[src/rtl/issue_unit.sv]
// Single-issue sequencer: accepts one instruction, feeds a registered external ALU,
// and writes the ALU result back into a 4x8 register file (r0 hardwired to zero).
module issue_unit (
  input  logic        clk,
  input  logic        rst_n,
  input  logic        instr_valid,
  input  logic [15:0] instr,
  output logic        instr_ready,
  output logic [2:0]  alu_op,
  output logic [7:0]  alu_a,
  output logic [7:0]  alu_b,
  input  logic [7:0]  alu_ans,
  output logic        wb_valid,
  output logic [1:0]  wb_addr,
  output logic [7:0]  wb_data,
  output logic        err,
  input  logic [1:0]  dbg_addr,
  output logic [7:0]  dbg_data
);

  typedef enum logic [1:0] {IDLE, EXEC, WB} state_t;

  localparam logic [2:0] OP_ILLEGAL = 3'b101;

  state_t      state_q, state_d;
  logic [7:0]  rf_q [4];
  logic [7:0]  rf_d [4];
  logic [2:0]  alu_op_q, alu_op_d;
  logic [7:0]  alu_a_q, alu_a_d;
  logic [7:0]  alu_b_q, alu_b_d;
  logic [1:0]  rd_q, rd_d;
  logic        wb_valid_q, wb_valid_d;
  logic [1:0]  wb_addr_q, wb_addr_d;
  logic [7:0]  wb_data_q, wb_data_d;
  logic        err_q, err_d;

  logic [2:0]  in_op;
  logic        in_imm;
  logic [1:0]  in_rd, in_rs, in_rt;
  logic [7:0]  in_imm8;

  assign in_op   = instr[15:13];
  assign in_imm  = instr[12];
  assign in_rd   = instr[11:10];
  assign in_rs   = instr[9:8];
  assign in_imm8 = instr[7:0];
  assign in_rt   = instr[1:0];

  function automatic logic [7:0] read_reg(input logic [1:0] addr, input logic [7:0] rf [4]);
    return (addr == 2'd0) ? 8'h00 : rf[addr];
  endfunction

  always_comb begin
    // NOTE: every signal gets a default before the case so no path leaves it
    // unassigned; a missing default here would infer a latch.
    state_d    = state_q;
    rf_d       = rf_q;
    alu_op_d   = alu_op_q;
    alu_a_d    = alu_a_q;
    alu_b_d    = alu_b_q;
    rd_d       = rd_q;
    wb_valid_d = 1'b0;
    wb_addr_d  = wb_addr_q;
    wb_data_d  = wb_data_q;
    err_d      = 1'b0;

    case (state_q)
      IDLE: begin
        if (instr_valid) begin
          if (in_op == OP_ILLEGAL) begin
            err_d = 1'b1;
          end else begin
            alu_op_d = in_op;
            alu_a_d  = read_reg(in_rs, rf_q);
            alu_b_d  = in_imm ? in_imm8 : read_reg(in_rt, rf_q);
            rd_d     = in_rd;
            state_d  = EXEC;
          end
        end
      end
      // The ALU samples alu_* on the EXEC->WB edge; alu_ans is valid during WB.
      EXEC: state_d = WB;
      WB: begin
        if (rd_q != 2'd0) rf_d[rd_q] = alu_ans;
        wb_valid_d = 1'b1;
        wb_addr_d  = rd_q;
        wb_data_d  = alu_ans;
        state_d    = IDLE;
      end
      default: state_d = IDLE;
    endcase
  end

  // NOTE: the register file is cleared by reset like any other flop because
  // software-visible state must read 0 immediately after reset.
  always_ff @(posedge clk or negedge rst_n) begin
    if (!rst_n) begin
      // NOTE: state is updated with non-blocking assignments so every flop
      // samples its _d value from before the edge.
      state_q    <= IDLE;
      for (int i = 0; i < 4; i++) rf_q[i] <= 8'h00;
      alu_op_q   <= 3'b000;
      alu_a_q    <= 8'h00;
      alu_b_q    <= 8'h00;
      rd_q       <= 2'd0;
      wb_valid_q <= 1'b0;
      wb_addr_q  <= 2'd0;
      wb_data_q  <= 8'h00;
      err_q      <= 1'b0;
    end else begin
      state_q    <= state_d;
      for (int i = 0; i < 4; i++) rf_q[i] <= rf_d[i];
      alu_op_q   <= alu_op_d;
      alu_a_q    <= alu_a_d;
      alu_b_q    <= alu_b_d;
      rd_q       <= rd_d;
      wb_valid_q <= wb_valid_d;
      wb_addr_q  <= wb_addr_d;
      wb_data_q  <= wb_data_d;
      err_q      <= err_d;
    end
  end

  assign instr_ready = (state_q == IDLE);
  assign alu_op      = alu_op_q;
  assign alu_a       = alu_a_q;
  assign alu_b       = alu_b_q;
  assign wb_valid    = wb_valid_q;
  assign wb_addr     = wb_addr_q;
  assign wb_data     = wb_data_q;
  assign err         = err_q;
  assign dbg_data    = read_reg(dbg_addr, rf_q);

endmodule

[config.mk]
export PLATFORM = ihp-sg13g2
export DESIGN_NAME = issue_unit
export DESIGN_NICKNAME = d
export VERILOG_FILES = /design/src/rtl/issue_unit.sv
export SDC_FILE = /design/constraint.sdc
export NUM_CORES = 1
export LEC_CHECK = 0
export ABC_AREA = 1
export BUFFER_PORTS_ARGS = -buffer_cell sg13g2_buf_2
export CAP_MARGIN = 0
export CORE_MARGIN = 17
export CORE_UTILIZATION = 45
export DETAILED_ROUTE_END_ITERATION = 16
export GPL_TIMING_DRIVEN = 0
export PLACE_DENSITY_LB_ADDON = 0.08
export SYNTH_ARGS = -nofsm -noshare
export SYNTH_HDL_FRONTEND = slang
export SYNTH_SLANG_ARGS = --single-unit
[constraint.sdc]
create_clock -name clk -period 1.17 [get_ports clk]
set_clock_uncertainty 0.15 [all_clocks]
set_input_delay 0.234 -clock clk [delete_from_list [all_inputs] [get_ports clk]]
set_output_delay 0.234 -clock clk [all_outputs]
set_load 0.005 [all_outputs]
==> metrics, run 1 <==
synthesis-to-layout area growth=41.3%; failing checks=max-fanout violations, negative setup slack; die width=143 microns; leakage=a little over 300 nW; root buf cell=buf_4; worst-path cell chain=inv_2 > a21oi_2 > o21ai_1 > o21ai_1 > buf_2; Worst setup SP type=flop; MaxCap Viol Count=0; synth unique cells=22; PwrDens=1010 nW/um^2; Critical Path Fanout Max=2; initial antenna violation count=0; Max Slew Vio Count=0; final core utilization=65.9%; Max H-tree Level=4; Tcrit/Tclk final=108%; DRT iter0 DRCs=175; min Tclk post-route=1.26 ns; fmax=around 800 MHz; Starting Density=46.6%; share of cells above drive strength 1=31.1%; Metal2 wire length=6520 microns; GR Util All Layers=8.82%; die area=20500 sq um; run status=finished, violations left; synthesized cell area=5380 sq um; Hold Crit Class=in2reg; Slowest-stage cell, CP=dfrbpq_2; register area share after synthesis=53.8%; global-route wire length before repair=19800 microns; Ports=69; average wire per standard cell=roughly 24 microns; Seq cells post-synth=59; HPWL Detailed=8960 microns; number of global-route vias before repair=3030; normalized max-slew margin=90.7%; Metal4 routed WL=between 600 and 700 microns; clk sinks=59; DR vias=2959; Critical Path AT=0.88 ns; Max clock buf depth=2; First-pass DRT Iterations=5; buffers added on ports=65; Core ar.=11500 sq um; drt total wl=around 13000 microns; Area contributors post-synth=dfrbpq_1 54%, o21ai_1 10%, nand2_1 9.2%; CP bufs+invs=2; crit end category=output pin; pre-CTS setup slack=-0.494 ns; post-route insts no fill=518; antenna-violating nets left=0; Metal3 wire length=approximately 5400 microns; Worst EP required=about 0.8 ns; unrepaired setup endpoints after global routing=yes; total CTS buffers=17; final net count=between 500 and 600; Worst-Margin Slew=0.233 ns; syn avg cell area=15.7 sq um; maximum vdd drop=9880 uV; most common flop cell mapped by yosys=dfrbpq_1; CTS tree=done; Final Hold Viols=0; Placed Cells=436; Worst-Skew Late Latency=0.33 ns; post-route cell area=~7600 sq um; delay-heaviest family, CP=compound AO/OA/AOI/OAI gates; post-synth net total=approximately 370; DRC violations left=0; Tap Cells=0; row count=28; largest net degree at the start of global routing=17; Critical Path Max Stage Delay=0.20 ns; critical path class=reg2out; antenna cells=0; min setup slack post-route=-0.0919 ns; Clock transition at path regs=0.03 ns; CP dominant cell by count=o21ai_1; Synth Instances=343; hold_ws=0.0283 ns; # fillers=between 500 and 600; Yosys warnings=1; Yosys top cell area share=a little over half; overflow left after global routing=0; post-synth top area cell=dfrbpq_1; RePlAce Congestion=around 0.48; die height=143 microns; Placed Area=6170 sq um; DR vias/cell=5.71; Setup Viol. Count Final=9; max-fanout violation count=1
## metrics by stage
step | power (W) | setup TNS, ns
2_1_floorplan | 0.00485 | 0
3_3_place_gp | 0.00549 | -13.15
3_5_place_dp | 0.00556 | -18.38
4_1_cts | 0.00761 | -0.487
5_1_grt | 0.00811 | -1.26
6_report | 0.00768 | -0.447
## placed cells by master, fill, tap and decap left out
cell,synthesis,routed
inv_2,3,10
nand2_2,1,2
buf_8,5,35
a21oi_2,1,9
dfrbpq_2,0,10
dfrbpq_1,59,49
nand3b_1,1,1
dlygate4sd3_1,0,21
buf_2,5,76
nand3_1,20,20
inv_8,1,1
nor3_2,1,1
mux2_1,2,2
inv_1,32,24
nand2_1,68,67
buf_1,1,48
nor2b_2,1,1
a21oi_1,37,29
nor2_1,34,34
mux2_2,3,3
nor2b_1,3,3
o21ai_1,59,59
inv_4,0,6
buf_16,1,2
buf_4,5,5
## cell type report
type	instances	area (sq um)	share of cell area, %
Buffer	17	354	4.66
Inverter	36	259	3.42
Timing Repair Buffer	153	1620	21.4
Sequential cell	59	2910	38.3
Multi-Input combinational cell	231	2030	26.7
Clock inverter	5	27.2	0.358
Clock buffer	17	392	5.16
## layer usage
metal | part of all wire [%] | GRT usage [%] | up-vias
Metal3 | 43 | 13.4 | 82
Metal2 | 52 | 22.9 | 1355
Metal4 | 5.4 | 0.0908 | 0
Metal5 | 0 | 0 | -
Metal1 | - | - | 1522
## Yosys cell counts (2+ instances only)
master,number
a21oi_1,37
buf_2,5
buf_4,5
buf_8,5
dfrbpq_1,59
inv_1,32
inv_2,3
mux2_1,2
mux2_2,3
nand2_1,68
nand3_1,20
nor2_1,34
nor2b_1,3
o21ai_1,59
## logic make-up after synthesis
group	Yosys count	synth area share, %
AO/OA/AOI/OAI	97	16.5
buffers and inverters	53	9.35
multiplexers	5	1.79
AND/OR/NAND/NOR	129	18.6
flip-flops	59	53.8
## registers in the layout (all words and copies together), names as in the netlist
signal,cells
wb_data,8
wb_addr,2
alu_a,8
err,1
wb_valid,1
alu_b,8
alu_op,3
rd_q,2
rf_q,24
state_q,2
## path summary, 6_finish.rpt
check	startpoint	endpoint	slack (ns)	depth (start not counted)
min in group asynchronous	rst_n	alu_b[7]	0.17	2
setup reg to reg	rf_q[15]	alu_a[7]	-0.01	11
setup / recovery	rf_q[8]	dbg_data[0]	-0.09	5
hold reg to reg	state_q[1]	state_q[1]	0.12	1
max in group asynchronous	rst_n	alu_a[5]	0.12	5
hold / removal	instr[2]	alu_b[2]	0.03	5
## tightest hold or removal path, stage by stage
cell and delay (ns):
buf_2 0.06, nand2_1 0.03, nand2_1 0.05, nor2_1 0.06, nor2_1 0.04
## timing repair
action,in CTS,in global routing
setup endpoints to repair,64,50
hold endpoints to repair,42,1
gates resized for setup,58,23
hold buffers,20,1
setup buffers,35,8
pin swaps,15,11
## where the power goes
| part | total [W] | internal [W] | switching [W] |
|---|---|---|---|
| Sequential | 0.00413 | 0.00378 | 0.000348 |
| Clock | 0.00165 | 0.00104 | 0.000607 |
| Combinational | 0.00190 | 0.000971 | 0.000930 |
(Power assumes the default switching activity.)
==> run 2: changes to the inputs <==
CORE_UTILIZATION = 54   (was 45)
SETUP_SLACK_MARGIN = 0.2   (was not set)
==> run 2 against run 1 <==
The flow still finishes with violations (max-fanout violations, negative setup slack). Worst hold slack better by 0.0010 ns. Core utilization is 27 points higher. Fmax is 6.4% lower. Register-to-register slack worse by 0.17 ns. First-iteration DRC count grew to 3.0 times the previous value. Routed wire length is 52% higher. Die area is 13% lower. Flip-flop and latch count stayed put. Global-route usage is 2.6 points higher.
==> metrics, run 2 (synthesis results as in run 1) <==
share of cells above drive strength 1=42.9%; reg2reg setup slack=-0.18 ns; GR Util All Layers=~11%; antenna cells=0; First-pass DRT Iterations=5; Core ar.=9390 sq um; number of global-route vias before repair=3238; CP bufs+invs=6; Setup Viol. Count Final=40; DRC violations left=0; unrepaired setup endpoints after global routing=yes; HPWL Detailed=~9000 microns; MaxCap Viol Count=0; initial antenna violation count=0; Ports=69; Starting Density=57.3%; Clock transition at path regs=0.03 ns; CP dominant cell by count=buf_2; drt total wl=between 15000 and 20000 microns; clk sinks=59; critical path class=reg2reg; antenna-violating nets left=0; failing checks=max-fanout violations, negative setup slack; synthesis-to-layout area growth=62.2%; row count=25; most frequent cells in the layout=83 x buf_1, 78 x buf_2, 59 x o21ai_1; Critical Path Fanout Max=3; overflow left after global routing=0; CTS tree=done; Tap Cells=0; die area=about 18000 sq um; run status=finished, violations left; RePlAce Congestion=0.477; largest net degree at the start of global routing=17; Slowest-stage cell, CP=dfrbpq_2; final core utilization=about 93%; global-route wire length before repair=22600 microns; Critical Path Max Stage Delay=0.21 ns; # fillers=212; die width=roughly 130 microns; DRT iter0 DRCs=530; PwrDens=roughly 990 nW/um^2; crit end category=flop; most common cell after layout, fill and taps aside=buf_1; worst-path cell chain=buf_8 > nor3_2 > nand2_2 > buf_2 > buf_2 > buf_1 > buf_1 > buf_2 > a21oi_2 > a21oi_2; maximum vdd drop=between 10000 and 15000 uV; Hold Crit Class=in2reg; Top reg by flops=rf_q; Final Hold Viols=0; normalized max-slew margin=approximately 90%; Tcrit/Tclk final=115%; buffers added on ports=65; die height=134 microns; Worst EP required=1.23 ns; leakage=157 nW; DR vias=3833; root buf cell=buf_4; max reg flops=24; Max Slew Vio Count=0; final net count=approximately 590; Worst-Margin Slew=0.246 ns; min Tclk post-route=1.35 ns; Max H-tree Level=4; Critical Path AT=roughly 1.4 ns; Worst setup SP type=flop; post-route insts no fill=567; total power=0.00865 W; Placed Cells=436; delay-heaviest family, CP=buffers and inverters; fmax=742 MHz; average wire per standard cell=roughly 34 microns; Max clock buf depth=2; min setup slack post-route=-0.178 ns; DR vias/cell=6.76; Worst-Skew Late Latency=0.33 ns; max-fanout violation count=1; total CTS buffers=17
[run 2: changes by cell type in the layout (fill, tap and decap cells not counted), sizes merged]
cell         delta
dlygate4sd3     -3
buf            +52
[run 2: final timing paths]
kind,endpoint,depth (start not counted),start
setup / recovery,alu_b[7],10,state_q[1]
hold / removal,alu_a[0],4,instr[9]
min in group asynchronous,rf_q[7],2,rst_n
setup reg to reg,alu_b[7],10,state_q[1]
max in group asynchronous,alu_a[5],4,rst_n
hold reg to reg,rf_q[19],2,rf_q[19]
[run 2: worst reg2reg max path: cells and delay by family, from the launching register on]
kind,cells,stage delay [ns]
buf+inv,6,0.48
simple gates,2,0.23
flops,1,0.21
compound gates,2,0.16
[run 2: what timing repair did]
item                       in CTS  in global routing
hold buffers                   17                  3
setup buffers                  63                 28
hold endpoints to repair       38                  3
pin swaps                      28                 16
setup endpoints to repair     112                105
resized for setup             125                 56
[run 2: per-stage QoR]
| step | cell area (sq um) | TNS [ns] | setup slack, ns | hold slack (ns) |
|---|---|---|---|---|
| final | 8720 | -3.27 | -0.178 | 0.0293 |
| after global routing | 8720 | -5.25 | -0.227 | 0.0155 |
| after floorplan | 5430 | 0 | 0.157 | 0.112 |
| after CTS | 8210 | -0.445 | -0.0597 | -0.0626 |
| after detailed placement | 6220 | -14.23 | -0.398 | 0.134 |
| after global placement | 6010 | -10.66 | -0.178 | 0.124 |
[run 2: layout make-up]
class / instances / area [sq um] / area share (%)
clock buffers: 17 / 392 / 4.50
flip-flops and latches: 59 / 2940 / 33.8
clock inverters: 5 / 27.2 / 0.312
plain buffers: 17 / 419 / 4.81
repair buffers: 202 / 2440 / 28.0
multi-input cells: 231 / 2210 / 25.3
inverters: 36 / 288 / 3.31
[run 2: power by group]
part / internal, W / switching [W] / total (W)
Sequential: 0.00383 / 0.000418 / 0.00425
Combinational: 0.00131 / 0.00140 / 0.00270
Clock: 0.00104 / 0.000648 / 0.00169
[run 2: metal layers]
layer	up-vias	wire length, microns	share of wire, %	global-route usage, %
Metal1	1619	-	-	-
Metal2	1811	9300	49	30.8
Metal3	391	6730	35	15.4
Metal4	12	3010	16	1.78
Metal5	-	44	0.23	0
==> run 3: changes to the inputs <==
CORE_UTILIZATION = 49   (was 54)
clock period = 1.21 ns   (was 1.17 ns; I/O delays follow)
==> run 3 against run 2 <==
The run ends with negative hold slack, max-fanout violations, negative setup slack unresolved. Sequential power fell by 4.9%. Routed wire length down 21%. Sequential share of layout area down 0.11 points. Total power is 7.7% lower. Flip-flop and latch count unchanged. Count of clock-buffer cells in the layout unchanged. Clock power decreased by 5%. Critical path depth is 1 higher. Global-route usage is 1.4 points lower. Combinational power down 13%. Fmax about the same. Critical endpoint unchanged. Largest cell class unchanged.
==> metrics, run 3 (synthesis results as in run 1) <==
CTS tree=done; GR Util All Layers=10.0%; drt total wl=15000 microns; DRC violations left=0; critical path class=reg2reg; Max H-tree Level=4; post-route insts no fill=555; Tap Cells=0; Worst Hold End=alu_op[1]; most common cell after layout, fill and taps aside=buf_2; max reg flops=24; MaxCap Viol Count=0; reg-to-reg startpoint=state_q[1]; CP bufs+invs=7; clk sinks=59; Ports=69; Critical Path Fanout Max=2; delay-heaviest family, CP=buffers and inverters; DR vias=roughly 3200; Setup Viol. Count Final=44; Top reg by flops=rf_q; Worst EP required=1.28 ns; Hold Crit Start=instr[14]; DR vias/cell=5.81; failing checks=negative hold slack, max-fanout violations, negative setup slack; R2R depth=11; Slowest-stage cell, CP=dfrbpq_2; worst-path cell chain=buf_8 > nor3_2 > buf_1 > nand2_2 > buf_1 > buf_1 > buf_1 > buf_1 > buf_2 > a21oi_2 > a21oi_2; total power=0.00799 W; Max Slew Vio Count=0; global-route wire length before repair=~21000 microns; synthesis-to-layout area growth=62.3%; First-pass DRT Iterations=4; normalized max-slew margin=90.0%; Clock transition at path regs=0.03 ns; CP dominant cell by count=buf_1; unrepaired setup endpoints after global routing=yes; Placed Cells=437; antenna cells=0; share of cells above drive strength 1=43.2%; die area=a little under 20000 sq um; maximum vdd drop=10100 uV; crit end category=flop; min Tclk post-route=1.35 ns; final net count=581; HPWL Detailed=8960 microns; average wire per standard cell=27.0 microns; Max clock buf depth=2; most frequent cells in the layout=80 x buf_2, 65 x buf_1, 63 x nand2_1; Core ar.=10600 sq um; reg2reg end=alu_b[7]; PwrDens=915 nW/um^2; Critical Path Max Stage Delay=around 0.19 ns; row count=27; Starting Density=50.6%; Final Hold Viols=1; Worst-Margin Slew=approximately 0.25 ns; Tcrit/Tclk final=111%; Worst-Skew Late Latency=roughly 0.33 ns; leakage=219 nW; reg2reg setup slack=-0.14 ns; Critical Path AT=roughly 1.4 ns; DRT iter0 DRCs=approximately 290; largest net degree at the start of global routing=17; max-fanout violation count=1; buffers added on ports=65; hold_ws=-0.00823 ns; run status=finished, violations left; RePlAce Congestion=0.512; die height=139 microns; Worst setup SP type=flop; fmax=741 MHz; root buf cell=buf_4; Hold Crit Class=in2reg; antenna-violating nets left=0; die width=139 microns; hold depth=3; initial antenna violation count=0; total CTS buffers=17; number of global-route vias before repair=3101; overflow left after global routing=0; min setup slack post-route=-0.139 ns
==> run 3: worst max path at each step <==
stage           startpoint          end  slack, ns  depth (start not counted)
3_5_place_dp   instr_valid     alu_a[7]      -0.34                         10
5_1_grt         state_q[1]     alu_b[7]      -0.21                         11
2_1_floorplan  instr_valid     alu_a[2]       0.19                          7
4_1_cts           rf_q[12]  dbg_data[4]      -0.04                          5
6_report        state_q[1]     alu_b[7]      -0.14                         11
3_3_place_gp         rst_n          err      -0.17                          1
==> run 3: metal layers <==
| layer | up-vias | wire length (microns) | GRT usage, % | share of wire, % |
|---|---|---|---|---|
| Metal1 | 1603 | - | - | - |
| Metal2 | 1499 | 8300 | 27.2 | 55 |
| Metal3 | 116 | 5890 | 14.4 | 39 |
| Metal4 | 4 | 750 | 0.145 | 5.0 |
| Metal5 | - | 36 | 0 | 0.24 |
==> run 3: worst register-to-register path: stages (launching register included) <==
cell and delay, ns:
dfrbpq_2 0.19, buf_8 0.08, nor3_2 0.13, buf_1 0.11, nand2_2 0.07, buf_1 0.08
buf_1 0.08, buf_1 0.07, buf_1 0.07, buf_2 0.07, a21oi_2 0.07, a21oi_2 0.06
==> run 3: layout make-up <==
class	instances	area [sq um]
plain buffers	17	425
fillers	392	1910
flip-flops and latches	59	2940
inverters	36	267
clock inverters	5	27.2
multi-input cells	231	2200
clock buffers	17	392
repair buffers	190	2470
==> run 3: repair_timing <==
| item | CTS | global route |
|---|---|---|
| resized for setup | 152 | 37 |
| endpoints found under the hold margin | 26 | 1 |
| setup endpoints to repair | 92 | 106 |
| pin swaps | 22 | 19 |
| hold buffers | 16 | 1 |
| setup buffers | 54 | 26 |
==> run 3: metrics by stage <==
step	hold slack, ns	area [sq um]	setup WS (ns)	util [%]	TNS (ns)
final	-0.00823	8730	-0.139	82.1	-1.75
after global placement	0.124	6000	-0.173	56.4	-9.67
after CTS	0.00151	8340	-0.0380	78.5	-0.266
after floorplan	0.112	5410	0.189	-	0
after global routing	-0.0339	8730	-0.209	82.1	-4.76
after detailed placement	0.131	6210	-0.340	58.4	-13.66
==> run 3: power by group <==
part | switching, W | total, W | internal, W
combinational | 0.00108 | 0.00235 | 0.00127
clock | 0.000588 | 0.00160 | 0.00101
sequential | 0.000343 | 0.00404 | 0.00370
